--- src/rtl/timer_dev.sv ---
// Memory-mapped programmable down-counter timer with a maskable expiry interrupt.
// Supports one-shot and auto-reload modes; register file sits behind the system bridge.
module timer_dev #(
   parameter int CNT_W = 32
) (
   input  logic        Clk,
   input  logic        Reset,
   input  logic [1:0]  Addr,
   input  logic        WE,
   input  logic [31:0] Din,
   output logic [31:0] Dout,
   output logic        IRQ
);

   typedef enum logic [1:0] {
      S_IDLE = 2'd0,
      S_LOAD = 2'd1,
      S_CNT  = 2'd2,
      S_INT  = 2'd3
   } state_e;

   localparam logic [1:0] ADDR_CTRL   = 2'd0;
   localparam logic [1:0] ADDR_PRESET = 2'd1;
   localparam logic [1:0] ADDR_COUNT  = 2'd2;
   localparam logic [1:0] MODE_RELOAD = 2'd1;

   state_e             state_q, state_d;
   logic               en_q, en_d;
   logic [1:0]         mode_q, mode_d;
   logic               im_q, im_d;
   logic [CNT_W-1:0]   preset_q, preset_d;
   logic [CNT_W-1:0]   count_q, count_d;
   logic               irq_flag_q, irq_flag_d;

   logic wr_ctrl, wr_preset, reload_mode, count_zero;

   assign wr_ctrl     = WE && (Addr == ADDR_CTRL);
   assign wr_preset   = WE && (Addr == ADDR_PRESET);
   assign reload_mode = (mode_q == MODE_RELOAD);
   assign count_zero  = (count_q == '0);

   // NOTE: state is updated with non-blocking assignments so every register samples
   // the pre-edge values of the others; blocking here would create ordering races.
   always_ff @(posedge Clk or negedge Reset) begin
      if (!Reset) begin
         state_q    <= S_IDLE;
         en_q       <= 1'b0;
         mode_q     <= 2'd0;
         im_q       <= 1'b0;
         preset_q   <= '0;
         count_q    <= '0;
         irq_flag_q <= 1'b0;
      end else begin
         state_q    <= state_d;
         en_q       <= en_d;
         mode_q     <= mode_d;
         im_q       <= im_d;
         preset_q   <= preset_d;
         count_q    <= count_d;
         irq_flag_q <= irq_flag_d;
      end
   end

   // NOTE: every variable driven in always_comb gets a default first so no path
   // leaves it unassigned, which would otherwise infer a latch.
   always_comb begin
      state_d = state_q;
      unique case (state_q)
         S_IDLE: if (en_q) state_d = S_LOAD;
         S_LOAD: state_d = S_CNT;
         S_CNT: begin
            if (!en_q)          state_d = S_IDLE;
            else if (count_zero) state_d = S_INT;
         end
         S_INT:  state_d = reload_mode ? S_LOAD : S_IDLE;
         default: state_d = S_IDLE;
      endcase
   end

   // FSM actions first, then CPU writes so a same-cycle store overrides them.
   always_comb begin
      en_d       = en_q;
      mode_d     = mode_q;
      im_d       = im_q;
      preset_d   = preset_q;
      count_d    = count_q;
      irq_flag_d = irq_flag_q;

      unique case (state_q)
         S_LOAD: count_d = preset_q;
         S_CNT: begin
            if (en_q) begin
               if (count_zero) irq_flag_d = 1'b1;
               else            count_d    = count_q - CNT_W'(1);
            end
         end
         S_INT: begin
            if (reload_mode) irq_flag_d = 1'b0;
            else             en_d       = 1'b0;
         end
         default: ;
      endcase

      if (wr_ctrl) begin
         en_d       = Din[0];
         mode_d     = Din[2:1];
         im_d       = Din[3];
         irq_flag_d = 1'b0;
      end
      if (wr_preset) begin
         preset_d   = Din[CNT_W-1:0];
         irq_flag_d = 1'b0;
      end
   end

   always_comb begin
      Dout = 32'd0;
      unique case (Addr)
         ADDR_CTRL:   Dout = {28'd0, im_q, mode_q, en_q};
         ADDR_PRESET: Dout = 32'(preset_q);
         ADDR_COUNT:  Dout = 32'(count_q);
         default:     Dout = 32'd0;
      endcase
   end

   assign IRQ = irq_flag_q & im_q;

endmodule
--- config.mk ---
export PLATFORM = ihp-sg13g2
export DESIGN_NAME = timer_dev
export DESIGN_NICKNAME = d
export VERILOG_FILES = /design/src/rtl/timer_dev.sv
export SDC_FILE = /design/constraint.sdc
export NUM_CORES = 1
export LEC_CHECK = 0
export BUFFER_PORTS_ARGS = -buffer_cell sg13g2_buf_2
export CORE_ASPECT_RATIO = 1.1
export CORE_MARGIN = 24
export CORE_UTILIZATION = 30
export CTS_CLUSTER_SIZE = 8
export DETAILED_ROUTE_END_ITERATION = 12
export GPL_ROUTABILITY_DRIVEN = 0
export GPL_TIMING_DRIVEN = 0
export PLACE_DENSITY = 0.52
export SYNTH_ARGS = -nofsm -noshare
export SYNTH_HDL_FRONTEND = slang
export SYNTH_SLANG_ARGS = --single-unit
export TNS_END_PERCENT = 5
--- constraint.sdc ---
create_clock -name Clk -period 2 [get_ports Clk]
set_clock_uncertainty 0.2 [all_clocks]
set_input_delay 0.1 -clock Clk [delete_from_list [all_inputs] [get_ports Clk]]
set_output_delay 0.1 -clock Clk [all_outputs]
set_load 0.05 [all_outputs]
--- ihp-sg13g2_excerpts/config.mk ---
# Some lines of ihp-sg13g2/config.mk
# The design's config.mk overrides what is set with ?=.
export DONT_USE_CELLS += \
sg13g2_lgcp_1 \
sg13g2_sighold \
sg13g2_slgcp_1 \
sg13g2_dfrbp_2
export MIN_ROUTING_LAYER    ?= Metal2
export MAX_ROUTING_LAYER    ?= Metal5
--- ihp-sg13g2_excerpts/tech.lef ---
# Some lines of ihp-sg13g2/lef/sg13g2_tech.lef
LAYER Metal2
  TYPE ROUTING ;
  DIRECTION VERTICAL ;
  PITCH 0.48 ;
  WIDTH 0.20 ;
END Metal2
LAYER Metal3
  TYPE ROUTING ;
  DIRECTION HORIZONTAL ;
  PITCH 0.42 ;
  WIDTH 0.20 ;
END Metal3
LAYER Metal4
  TYPE ROUTING ;
  DIRECTION VERTICAL ;
  PITCH 0.48 ;
  WIDTH 0.20 ;
END Metal4
LAYER Metal5
  TYPE ROUTING ;
  DIRECTION HORIZONTAL ;
  PITCH 0.42 ;
  WIDTH 0.20 ;
END Metal5
# Some lines of ihp-sg13g2/lef/sg13g2_stdcell.lef
SITE CoreSite
  CLASS CORE ;
  SIZE 0.48 BY 3.78 ;
END CoreSite
--- ihp-sg13g2_excerpts/setRC.tcl ---
# Some lines of ihp-sg13g2/setRC.tcl
# Resistance in kohm and capacitance in pF, per um of wire. Final timing uses extracted values instead.
set_layer_rc -layer Metal2 -resistance 2.53519E-03 -capacitance 1.69121E-04
set_layer_rc -layer Metal3 -resistance 1.54329E-03 -capacitance 1.82832E-04
set_layer_rc -layer Metal4 -resistance 6.31424E-04 -capacitance 1.66454E-04
set_layer_rc -layer Metal5 -resistance 6.84051E-04 -capacitance 8.57431E-05
set_wire_rc -signal -resistance 2.07259E-03 -capacitance 1.73072E-04
set_wire_rc -clock -resistance 2.48603E-03 -capacitance 1.44812E-04
--- ihp-sg13g2_excerpts/cells.lib ---
/* Excerpt of the cell library that the flow read, with its values unchanged. Cells: for some kinds
   of gate, the type with the most instances after synthesis of run 1. It also covers part of the
   worst setup path after synthesis of run 1. Delay tables are given for some arcs of that path, cut
   to the rows and columns near its slews and loads. Of an arc's conditions, only those that set its
   delay on the path are kept. Other cells, attributes and tables are omitted. */
/* ihp-sg13g2/lib/sg13g2_stdcell_typ_1p20V_25C.lib */
library (sg13g2_stdcell_typ_1p20V_25C) {
  delay_model : table_lookup;
  capacitive_load_unit (1,pf);
  leakage_power_unit : "1pW";
  time_unit : "1ns";
  voltage_unit : "1V";
  nom_temperature : 25;
  nom_voltage : 1.2;
  operating_conditions (sg13g2_stdcell_typ_1p20V_25C) {
    process : 1;
    temperature : 25;
    voltage : 1.2;
  }
  lu_table_template (TIMING_DELAY_7x7ds1) {
    variable_1 : input_net_transition;
    variable_2 : total_output_net_capacitance;
  }
  cell (sg13g2_a21oi_2) {
    area : 14.5152;
    pin (Y) {
      direction : "output";
      function : "!((A1*A2)+B1)";
      timing () {
        related_pin : "A2";
        timing_sense : negative_unate;
        timing_type : combinational;
        cell_rise (TIMING_DELAY_7x7ds1) {
          index_1 ("0.0186, 0.0966, 0.174");
          index_2 ("0.001, 0.0468");
          values ( \
            "0.0509954, 0.185723", \
            "0.0785486, 0.218856", \
            "0.0945351, 0.246691" \
          );
        }
      }
    }
    pin (A1) {
      direction : "input";
      capacitance : 0.00581304;
      rise_capacitance : 0.00575811;
      fall_capacitance : 0.00586796;
    }
    pin (A2) {
      direction : "input";
      capacitance : 0.00608028;
      rise_capacitance : 0.00617136;
      fall_capacitance : 0.0059892;
    }
    pin (B1) {
      direction : "input";
      capacitance : 0.00564011;
      rise_capacitance : 0.00578165;
      fall_capacitance : 0.00549856;
    }
  }
  cell (sg13g2_a22oi_1) {
    area : 10.8486;
    cell_leakage_power : 138.865;
    pin (Y) {
      direction : "output";
      function : "!((A1*A2)+(B1*B2))";
    }
    pin (A1) {
      direction : "input";
      capacitance : 0.00310361;
      rise_capacitance : 0.00308057;
      fall_capacitance : 0.00312665;
    }
    pin (A2) {
      direction : "input";
      capacitance : 0.00309569;
      rise_capacitance : 0.00314706;
      fall_capacitance : 0.00304433;
    }
    pin (B1) {
      direction : "input";
      capacitance : 0.00303787;
      rise_capacitance : 0.00317505;
      fall_capacitance : 0.0029007;
    }
    pin (B2) {
      direction : "input";
      capacitance : 0.00301539;
      rise_capacitance : 0.00307879;
      fall_capacitance : 0.002952;
    }
  }
  cell (sg13g2_dfrbpq_1) {
    area : 48.9888;
    cell_leakage_power : 510.516;
    pin (Q) {
      direction : "output";
      function : "IQ";
      timing () {
        related_pin : "CLK";
        timing_sense : non_unate;
        timing_type : rising_edge;
        cell_fall (TIMING_DELAY_7x7ds1) {
          index_1 ("0.0186, 0.0966");
          index_2 ("0.001, 0.0234");
          values ( \
            "0.154285, 0.209118", \
            "0.191894, 0.246853" \
          );
        }
      }
    }
    pin (CLK) {
      direction : "input";
      capacitance : 0.00276968;
      rise_capacitance : 0.00296935;
      fall_capacitance : 0.00253673;
    }
    pin (D) {
      direction : "input";
      capacitance : 0.00141962;
      rise_capacitance : 0.00140953;
      fall_capacitance : 0.00142972;
    }
    pin (RESET_B) {
      direction : "input";
      capacitance : 0.00508666;
      rise_capacitance : 0.00509659;
      fall_capacitance : 0.00507838;
    }
    ff (IQ,IQN) {
      clear : "RESET_B'";
      clocked_on : "CLK";
      next_state : "D";
    }
  }
  cell (sg13g2_inv_1) {
    area : 5.4432;
    cell_leakage_power : 63.0032;
    pin (Y) {
      direction : "output";
      function : "!(A)";
    }
    pin (A) {
      direction : "input";
      capacitance : 0.00286745;
      rise_capacitance : 0.0029192;
      fall_capacitance : 0.00281571;
    }
  }
  cell (sg13g2_mux2_1) {
    area : 18.144;
    cell_leakage_power : 246.339;
    pin (X) {
      direction : "output";
      function : "(!S*A0)+(S*A1)";
    }
    pin (A0) {
      direction : "input";
      capacitance : 0.00278055;
      rise_capacitance : 0.00282301;
      fall_capacitance : 0.00273808;
    }
    pin (A1) {
      direction : "input";
      capacitance : 0.00288461;
      rise_capacitance : 0.0029269;
      fall_capacitance : 0.00284232;
    }
    pin (S) {
      direction : "input";
      capacitance : 0.00505031;
      rise_capacitance : 0.00509659;
      fall_capacitance : 0.00500403;
    }
  }
  cell (sg13g2_o21ai_1) {
    area : 9.072;
    cell_leakage_power : 126.64;
    pin (Y) {
      direction : "output";
      function : "!((A1+A2)*B1)";
      timing () {
        related_pin : "B1";
        timing_sense : negative_unate;
        timing_type : combinational;
        when : "(!A1 * A2)";
        cell_rise (TIMING_DELAY_7x7ds1) {
          index_1 ("0.0186, 0.0966");
          index_2 ("0.001, 0.0234");
          values ( \
            "0.0262113, 0.103863", \
            "0.049992, 0.147256" \
          );
        }
      }
    }
    pin (A1) {
      direction : "input";
      capacitance : 0.00337155;
      rise_capacitance : 0.00346418;
      fall_capacitance : 0.00327892;
    }
    pin (A2) {
      direction : "input";
      capacitance : 0.0033406;
      rise_capacitance : 0.00352754;
      fall_capacitance : 0.00315366;
    }
    pin (B1) {
      direction : "input";
      capacitance : 0.00320963;
      rise_capacitance : 0.00329962;
      fall_capacitance : 0.00311964;
    }
  }
  cell (sg13g2_or4_1) {
    area : 14.5152;
    pin (X) {
      direction : "output";
      function : "(A+B+C+D)";
      timing () {
        related_pin : "B";
        timing_sense : positive_unate;
        timing_type : combinational;
        cell_fall (TIMING_DELAY_7x7ds1) {
          index_1 ("0.0186, 0.0966, 0.174");
          index_2 ("0.001, 0.0234, 0.039");
          values ( \
            "0.181325, 0.268258, 0.309495", \
            "0.207851, 0.294941, 0.336359", \
            "0.227657, 0.315357, 0.35701" \
          );
        }
      }
    }
    pin (A) {
      direction : "input";
      capacitance : 0.00258785;
      rise_capacitance : 0.00260102;
      fall_capacitance : 0.00257468;
    }
    pin (B) {
      direction : "input";
      capacitance : 0.00249715;
      rise_capacitance : 0.00253225;
      fall_capacitance : 0.00246206;
    }
    pin (C) {
      direction : "input";
      capacitance : 0.00246439;
      rise_capacitance : 0.00251537;
      fall_capacitance : 0.00241342;
    }
    pin (D) {
      direction : "input";
      capacitance : 0.00238229;
      rise_capacitance : 0.00248657;
      fall_capacitance : 0.00227801;
    }
  }
}
# ---- Yosys cells after proc, flatten, opt, wreduce, memory -nomap -nowiden
# Index checks and enable logic that the tools add are counted.
dict set report op_classes {
  eq_ne 14
  n_bitwise 1
  addsub 1
  muxes 18
  reduce_logical 12
}
# cell count
set ops {}
lappend ops {{case mux 32 bit (3 select lines)} 1}
lappend ops {{two-way mux 32 bit} 2}
lappend ops {{case mux 32 bit (2 select lines)} 1}
lappend ops {{logical NOT 32 bit} 1}
lappend ops {{subtractor 32 x 1 -> 32 bit (second input constant)} 1}
lappend ops {{inequality test 4 bit (second input constant)} 3}
lappend ops {{two-way mux 1 bit} 9}
lappend ops {{inequality test 2 bit (second input constant)} 4}
lappend ops {{case mux 2 bit (4 select lines)} 1}
lappend ops {{== test 2 x 1 -> 1 bit (second input constant)} 3}
lappend ops {{== test 2 bit (second input constant)} 3}
lappend ops {{two-way mux 2 bit} 3}
lappend ops {{logical NOT 2 bit} 2}
lappend ops {{AND reduction 2 bit} 2}
lappend ops {{AND reduction 4 bit} 1}
lappend ops {{nonzero test 2 bit} 2}
lappend ops {{nonzero test 4 bit} 1}
lappend ops {{inequality test 3 bit (second input constant)} 1}
lappend ops {{AND reduction 3 bit} 1}
lappend ops {{logical AND 1 bit} 2}
lappend ops {{case mux 1 bit (2 select lines)} 1}
lappend ops {{bitwise AND 1 bit} 1}
dict set report word_totals {
  wordCells 53
  output_inout_bits 33
  input_bits 37
  register_bits 71
}

# ---- Depth between registers and ports, before layout
# Gate-level depths: netlist of run 1.
dict set report logic_depth {
  ltp_word 6
  ltp_mapped 10
  ltp_nobuf 6
}

# ---- Worst setup path after synthesis of run 1
# Ideal clock, no wire load.
dict set report synth_path {
  path_type {register to register}
  from {register count_q[0]}
  to {register count_q[9]}
  setup_ns 0.128
  required_time_ns 1.672
  path_stages_with_launch 10
  path_slack_ns 0.378
  t_arrival_ns 1.294
  period_less_slack_ns 1.622
  n_path_buf 3
  cell_sequence {dfrbpq_1 -> or4_1 -> buf_4 -> or2_1 -> buf_8 -> or4_1 -> a21oi_2 -> buf_8 -> o21ai_1 -> o21ai_1}
}
dict set report synth_between {
  elab_chain_len 4
  word_cells_on_any_way 7
  cone_classes {1 x add/sub; 1 x eq/ne; 3 x mux; 2 x reduce/logical}
}
# element line_no
set synth_rtl {}
lappend synth_rtl {{start, declared} 32} ;# logic [CNT_W-1:0] count_q, count_d;
lappend synth_rtl {{start signal, assigned} 59} ;# count_q <= count_d;
lappend synth_rtl {{subtractor 32 x 1 -> 32 bit} 94} ;# else count_d = count_q - CNT_W'(1);
lappend synth_rtl {{two-way mux 32 bit} 93} ;# if (count_zero) irq_flag_d = 1'b1;
lappend synth_rtl {{two-way mux 32 bit} 92} ;# if (en_q) begin
lappend synth_rtl {{case mux 32 bit (2 select lines)} 89} ;# unique case (state_q)
# Parallel ways exist; a longest one is shown, timed or not. The select of a mux whose other input is x is not followed.
# A chain may end at the register's enable or synchronous reset.

# ---- Final worst setup path of run 1
dict set report layout_path {
  from {register count_q[0]}
  to {register count_q[15]}
}
# Same word-level chain as after synthesis.

# ---- Cells and area after synthesis of run 1, for the excerpt's cell types
# lib_cell count total_area_um2
set synth_cell_usage {}
lappend synth_cell_usage {dfrbpq_1 71 3478.2}
lappend synth_cell_usage {o21ai_1 61 553.4}
lappend synth_cell_usage {a22oi_1 44 477.3}
lappend synth_cell_usage {inv_1 44 239.5}
lappend synth_cell_usage {mux2_1 35 635.0}
lappend synth_cell_usage {or4_1 6 87.1}
lappend synth_cell_usage {a21oi_2 1 14.5}
lappend synth_cell_usage {{types not in the excerpt (21)} 182 1725.5}
lappend synth_cell_usage {total 444 7210.6}

# ---- Cell delays on the worst setup path before layout of run 1
# Ideal clock, no wire load.
dict set report synth_path_start {
  path_type {register to register}
  launch_clk_at_ns 0.0000
}
# lib_cell arc edge_in_out in_slew_ns fanout load_cap_pF arc_delay_ns
set synth_arcs {}
lappend synth_arcs {dfrbpq_1 CLK->Q rise->fall 0.0000 6 0.0174 0.1855}
lappend synth_arcs {or4_1 A->X fall->fall 0.0616 1 0.0036 0.2106}
lappend synth_arcs {buf_4 A->X fall->fall 0.0438 7 0.0203 0.0880}
lappend synth_arcs {or2_1 A->X fall->fall 0.0312 1 0.0084 0.1189}
lappend synth_arcs {buf_8 A->X fall->fall 0.0442 10 0.0334 0.0867}
lappend synth_arcs {or4_1 B->X fall->fall 0.0288 2 0.0090 0.2158}
lappend synth_arcs {a21oi_2 A2->Y fall->rise 0.0622 7 0.0332 0.1633}
lappend synth_arcs {buf_8 A->X rise->rise 0.1634 10 0.0346 0.1286}
lappend synth_arcs {o21ai_1 A1->Y rise->fall 0.0370 1 0.0031 0.0619}
lappend synth_arcs {o21ai_1 B1->Y fall->rise 0.0421 1 0.0014 0.0349}
dict set report synth_path_end {
  t_arrival_ns 1.2942
  required_time_ns 1.6719
  path_slack_ns 0.3777
}

==> metrics.log, run 1 <==
[metrics] worst reg2reg setup slack: 90 ps
[metrics] IO Port Bufs: 68
[metrics] Tap Cells: 0
[metrics] via count of the first global-routing pass: 4045
[metrics] wire length on Metal2: 10.11 mm
[metrics] Filler Cells Inserted: 1472
[metrics] CP Data Arrival Time: 1880 ps
[metrics] clock tree from TritonCTS: done
[metrics] share of synthesized area occupied by flip-flops and latches: 48.24%
[metrics] detailed-router iteration count before antenna repair: 4
[metrics] count of pins on the block boundary: 70
[metrics] number of register bits inferred by synthesis: 71
[metrics] cell area after layout: 9589 um^2
[metrics] Core Util, Final: 40.99%
[metrics] synthesized netlist cell count: 444
[metrics] net switching share of the total power: 29.54%
[metrics] overall die area: 41250 um^2
[metrics] endpoint of the worst-slack reg-to-reg timing path: count_q[15]
[metrics] xor and xnor area share after synthesis: 0%
[metrics] cell area after placement: 8098 um^2
[metrics] insertion delay to the later sink of the worst-skew pair: 300 ps
[metrics] Worst Hold Endpoint: en_q
[metrics] H-tree levels: 4
[metrics] clock group share of total power: 27.1%
[metrics] setup violators final: 0
[metrics] HPWL after DPL: 15.35 mm
[metrics] max-fanout violation count: 1
[metrics] switching power summed over all nets: 1.872 mW
[metrics] Power Total: 6.338 mW
[metrics] Critical Path Source Type: flip-flop
[metrics] pin count of the biggest net entering global routing: 17
[metrics] Max rail drop VDD: 10.57 mV
[metrics] Metal3 wire length: 8.776 mm
[metrics] source of the worst hold timing path: Addr[0]
[metrics] ANT cells: 0
[metrics] crit path kind: flip-flop to flip-flop
[metrics] portion of total power attributed to combinational logic: 28.0%
[metrics] wire length of the first global-routing pass: 29.93 mm
[metrics] row cnt: 42
[metrics] starting utilization of the core area: 30.83%
[metrics] Simple-Gate Fraction of Synth Area: 15.32%
[metrics] total vias in the final route: 3917
[metrics] top routing layer used: Metal5
[metrics] setup TNS after final layout: 0 ps
[metrics] P&R area growth vs syn: 32.96%
[metrics] violations in the final reports: max-fanout violations
[metrics] proportion of synthesized area in mux cells: 8.807%
[metrics] max-capacitance violation count: 0
[metrics] proportion of layout cells with a drive suffix above 1: 18.26%
[metrics] minimum clock period: 1912 ps
[metrics] run status: complete, but fails checks
[metrics] final non-filler cell total: 619
[metrics] Metal4 wire length: 835 um
[metrics] Power per Cell Area: 661.0 nW/um^2
[metrics] Largest stage delay, worst path: 220 ps
[metrics] sum of overflow across all layers after global routing: 0
[metrics] synth unique cells: 28
[metrics] worst path cell trace: or4_1 -> buf_4 -> or2_1 -> buf_8 -> buf_4 -> or4_1 -> a21oi_2 -> buf_8 -> buf_1 -> buf_1 -> o21ai_1 -> o21ai_1
[metrics] relative contribution of sequential cells to total power: 44.9%
[metrics] actual transition at the worst max-transition pin: 307.9 ps
[metrics] class of the most critical hold timing path: primary input to flip-flop
[metrics] DIE HEIGHT: 210.6 um
[metrics] worst flop-to-flop path startpoint: count_q[0]
[metrics] Max-Slew Margin vs Limit: 87.72%
[metrics] Min Hold Slack: 25.83 ps
[metrics] peak fanout along the critical path: 8
[metrics] Core ar.: 23390 um^2
[metrics] portion of the clock cycle consumed by the worst path in the final layout: 95.58%
[metrics] dominant synthesized flop cell: dfrbpq_1
[metrics] Max clock buf depth: 2
[metrics] routed via count divided by cell count: 6.328
[metrics] combinational family with the most area after synthesis: compound AO/OA/AOI/OAI gates
[metrics] remaining routing DRC violations: 0
[metrics] Worst setup EP type: flip-flop
[metrics] count of antenna-violating nets left after detailed routing: 0
[metrics] clock transition time at the flip-flop clock pins of the worst setup and hold paths: 30 ps
[metrics] mean area per synthesized cell: 16.24 um^2
[metrics] worst path setup slack after routing: 88.33 ps
[metrics] total internal power: 4.465 mW
[metrics] Warnings, synthesis: 1
[metrics] top achievable clock speed: 0.5231 GHz
[metrics] required time at the worst-slack endpoint: 1970 ps
[metrics] leakage power summed over all cells: 924.5 nW
[metrics] final hold viol count: 0
[metrics] FF-to-FF path depth: 12
[metrics] cell chosen for the clock root: buf_8
[metrics] violation count after the first detailed-routing iteration: 269
[metrics] dpl ws: -299.2 ps
[metrics] Mapped Area: 7212 um^2
[metrics] average routed wire per standard cell: 31.87 um
[metrics] cell at the slowest stage of the critical path: or4_1
[metrics] cell depth of the worst hold path: 4
[metrics] number of antenna violations at the first check in global routing: 0
[metrics] Post-Syn Nets: 481
[metrics] sinks on the clock net: 71
[metrics] total global routing track utilization: 6.525%
[metrics] post-synthesis compound-gate area fraction: 19.58%
[metrics] final wirelength: 19.73 mm
[metrics] Post-Place Cells: 549
[metrics] clock buffer count from CTS: 17
[metrics] pins over their slew limit: 0
[metrics] Horiz. Die Dim: 195.8 um
[metrics] final layout net count: 649
-- placed cells by master (no fill, tap or decap) --
master	count
or4_1	6
nand2b_1	9
nand3b_1	1
nor3_1	12
nor3_2	2
buf_16	16
buf_2	75
nor4_2	3
buf_1	59
mux2_1	35
and2_1	12
dfrbpq_2	2
nand3_1	8
or2_1	3
nand4_1	4
or3_1	1
a21o_1	6
buf_8	6
a21oi_2	1
dfrbpq_1	69
a22oi_1	44
dlygate4sd3_1	36
a21oi_1	32
nor2_1	16
nor4_1	5
buf_4	7
inv_1	53
o21ai_1	61
nor2b_1	13
nand2_1	21
nand2_2	1
-- cell type report --
class	instances	area (um^2)	share of cell area, %
clock buffers	17	749.3	7.815
multi-input cells	296	3153	32.89
flip-flops and latches	71	3482	36.31
plain buffers	33	346.6	3.614
repair buffers	149	1569	16.37
inverters	44	239.5	2.498
clock inverters	9	48.99	0.5109
-- routing by layer --
layer   GRT usage [%]  vias up
Metal1              -     1972
Metal2          16.56     1817
Metal3          10.07      126
Metal4         0.2027        2
Metal5              0        -
-- registers in the layout (all words and copies together), names as in the netlist --
| register | count |
|---|---|
| irq_flag_q | 1 |
| en_q | 1 |
| im_q | 1 |
| preset_q | 32 |
| mode_q | 2 |
| count_q | 32 |
| state_q | 2 |
-- synth_stat cells, types with 9 or more instances --
cell type | n | area [um^2]
a21oi_1 | 32 | 290.3
a22oi_1 | 44 | 477.3
and2_1 | 12 | 108.9
buf_1 | 21 | 152.4
dfrbpq_1 | 71 | 3478
inv_1 | 44 | 239.5
mux2_1 | 35 | 635.0
nand2_1 | 21 | 152.4
nand2b_1 | 9 | 81.65
nor2_1 | 16 | 116.1
nor2b_1 | 13 | 117.9
nor3_1 | 12 | 108.9
o21ai_1 | 61 | 553.4
-- cells by family (layout without fill, tap and decap cells) --
group / Yosys count / in the layout
AO/OA/AOI/OAI: 144 / 144
buffers and inverters: 77 / 252
flip-flops: 71 / 71
multiplexers: 35 / 35
AND/OR/NAND/NOR: 117 / 117
-- worst max-delay path, delay by kind of cell (launching register included) --
family                 cells  cell delay [ps]
and+or+nand+nor            3              560
DFF                        1              190
buffers and inverters      6              560
AOI/OAI and AO/OA          3              280
-- worst max path at each step --
stage	end	slack, ps	depth (start not counted)	start
after CTS	count_q[29]	1	12	count_q[0]
after global placement	count_q[20]	150	9	count_q[0]
after floorplan	count_q[9]	380	9	count_q[0]
after global routing	count_q[15]	-2	12	count_q[1]
final	count_q[15]	90	12	count_q[0]
after detailed placement	count_q[9]	-300	11	count_q[0]
-- timing repair --
| action | 4_1_cts | 5_1_grt |
|---|---|---|
| endpoints found under the hold margin | 39 | 0 |
| hold buffers | 36 | 0 |
| gates resized for setup | 7 | 7 |
| setup buffers | 3 | 5 |
| pin swaps | 3 | 3 |
| setup endpoints to repair | 28 | 28 |
-- power groups by stage --
stage               Clock, mW  Sequential (mW)  Combinational (mW)
finish                   1.72             2.85                1.77
CTS                      1.75             2.85                1.73
global route             1.80             2.90                1.94
global placement            0             2.85                1.55
floorplan                   0             2.76                1.13
detailed placement          0             2.86                1.66
(Power assumes the default switching activity.)
==> run 2, diff against run 1 <==
--- a/config.mk
+++ b/config.mk
@@ -9,6 +9,7 @@
 export CORE_ASPECT_RATIO = 1.1
 export CORE_MARGIN = 24
 export CORE_UTILIZATION = 30
+export CTS_BUF_LIST = sg13g2_buf_2 sg13g2_buf_4 sg13g2_buf_8
 export CTS_CLUSTER_SIZE = 8
 export DETAILED_ROUTE_END_ITERATION = 12
 export GPL_ROUTABILITY_DRIVEN = 0
==> run 2 against run 1 <==
Compared with the run above:
- the run still ends with max-fanout violations unresolved
- via count decreased by 1.3%
- sequential power hardly changed
- largest power group unchanged
- setup slack worse by 16 ps
- non-clock buffer count fell by 2
- sequential share of layout area is 1.5 points higher
- final cell count down 0.32%
==> metrics.log, run 2 (synthesized netlist as in run 1, its figures left out) <==
[metrics] run status: complete, but fails checks
[metrics] violations in the final reports: max-fanout violations
[metrics] Min Hold Slack: 29.96 ps
[metrics] row cnt: 42
[metrics] class of the most critical hold timing path: primary input to asynchronous set/reset pin
[metrics] IO Port Bufs: 68
[metrics] count of antenna-violating nets left after detailed routing: 0
[metrics] total global routing track utilization: 6.455%
[metrics] routed via count divided by cell count: 6.269
[metrics] top achievable clock speed: 0.5188 GHz
[metrics] endpoint of the worst-slack reg-to-reg timing path: count_q[15]
[metrics] Worst setup EP type: flip-flop
[metrics] portion of the clock cycle consumed by the worst path in the final layout: 96.38%
[metrics] dpl ws: -299.2 ps
[metrics] via count of the first global-routing pass: 4033
[metrics] Horiz. Die Dim: 195.8 um
[metrics] final wirelength: 19.66 mm
[metrics] cell area after placement: 8098 um^2
[metrics] FF-to-FF path depth: 12
[metrics] Critical Path Source Type: flip-flop
[metrics] actual transition at the worst max-transition pin: 287.7 ps
[metrics] Filler Cells Inserted: 1488
[metrics] final hold viol count: 0
[metrics] leakage power summed over all cells: 939.1 nW
[metrics] start point of the critical path: count_q[1]
[metrics] cell chosen for the clock root: buf_8
[metrics] sum of overflow across all layers after global routing: 0
[metrics] starting utilization of the core area: 30.83%
[metrics] minimum clock period: 1928 ps
[metrics] P&R area growth vs syn: 27.67%
[metrics] Metal4 wire length: 1.198 mm
[metrics] remaining routing DRC violations: 0
[metrics] setup TNS after final layout: 0 ps
[metrics] required time at the worst-slack endpoint: 1900 ps
[metrics] max-fanout violation count: 1
[metrics] final non-filler cell total: 617
[metrics] violation count after the first detailed-routing iteration: 255
[metrics] number of antenna violations at the first check in global routing: 0
[metrics] Max rail drop VDD: 7.690 mV
[metrics] worst path setup slack after routing: 72.34 ps
[metrics] HPWL after DPL: 15.35 mm
[metrics] clock transition time at the flip-flop clock pins of the worst setup and hold paths: 30 ps
[metrics] wire length of the first global-routing pass: 29.66 mm
[metrics] overall die area: 41250 um^2
[metrics] ANT cells: 0
[metrics] Tap Cells: 0
[metrics] average routed wire per standard cell: 31.87 um
[metrics] sinks on the clock net: 71
[metrics] commonest non-fill, non-tap cells in the layout: buf_2, dfrbpq_1, o21ai_1
[metrics] CP Data Arrival Time: 1830 ps
[metrics] Power per Cell Area: 614.4 nW/um^2
[metrics] DIE HEIGHT: 210.6 um
[metrics] count of pins on the block boundary: 70
[metrics] worst flop-to-flop path startpoint: count_q[1]
[metrics] crit path kind: flip-flop to flip-flop
[metrics] final layout net count: 647
[metrics] insertion delay to the later sink of the worst-skew pair: 230 ps
[metrics] largest registers in the final layout: count_q x32, preset_q x32
[metrics] Core ar.: 23390 um^2
[metrics] Max clock buf depth: 2
[metrics] worst reg2reg setup slack: 70 ps
[metrics] Core Util, Final: 39.36%
[metrics] peak fanout along the critical path: 8
[metrics] setup violators final: 0
[metrics] Max-Slew Margin vs Limit: 88.52%
[metrics] Post-Place Cells: 549
[metrics] max-capacitance violation count: 0
[metrics] Power Total: 5.658 mW
[metrics] wire length on Metal2: 9.801 mm
[metrics] H-tree levels: 4
[metrics] most frequent standard cell in the layout excluding fill and tap cells: buf_2
[metrics] cell area after layout: 9208 um^2
[metrics] Metal3 wire length: 8.654 mm
[metrics] total vias in the final route: 3868
[metrics] proportion of layout cells with a drive suffix above 1: 18.31%
[metrics] clock tree from TritonCTS: done
[metrics] clock buffer count from CTS: 17
[metrics] pins over their slew limit: 0
[metrics] detailed-router iteration count before antenna repair: 4
[metrics] pin count of the biggest net entering global routing: 17
## run 2: cell types whose count changed in the layout (fill, tap and decap cells not counted)
cell	change
buf_16	-16
buf_8	+16
dlygate4sd3_1	-2
## run 2: cell type report
cell class | instances | area (um^2) | area share (%)
inverters | 44 | 239.5 | 2.601
repair buffers | 147 | 1537 | 16.69
clock buffers | 17 | 401.0 | 4.355
clock inverters | 9 | 48.99 | 0.5320
multi-input cells | 296 | 3153 | 34.25
plain buffers | 33 | 346.6 | 3.764
flip-flops and latches | 71 | 3482 | 37.81
## run 2: power by group
part           switching (mW)  internal [mW]
Combinational            1.06          0.711
Sequential              0.304           2.54
Clock                   0.412          0.631
Total                    1.77           3.88
## run 2: worst max path at each step
stage                              to  slack [ps]  cells after the start
after floorplan            count_q[9]         380                      9
after global placement    count_q[20]         150                      9
after detailed placement   count_q[9]        -300                     11
after CTS                 count_q[29]           4                     12
after global routing      count_q[15]         -20                     12
final                     count_q[15]          70                     12
## run 2: what timing repair did
item,4_1_cts,5_1_grt
setup endpoints to repair,28,28
gates cloned,0,0
hold endpoints to repair,37,0
pin swaps,3,3
setup buffers,3,5
resized for setup,7,7
hold buffers,34,0
## run 2: per-layer routing
metal | up-vias | track usage [%] | share of wire [%]
Metal1 | 1967 | - | -
Metal3 | 132 | 10.04 | 44
Metal2 | 1767 | 16.05 | 50
Metal4 | 2 | 0.4375 | 6.1
Metal5 | - | 0 | 0.031
## run 2: worst max-delay path, cell delays in order, from the launching register on
cell,delay (ps)
dfrbpq_2,200
or4_1,210
buf_4,100
or2_1,130
buf_8,90
buf_4,90
or4_1,220
a21oi_2,170
buf_8,120
buf_1,80
buf_1,80
o21ai_1,70
o21ai_1,40
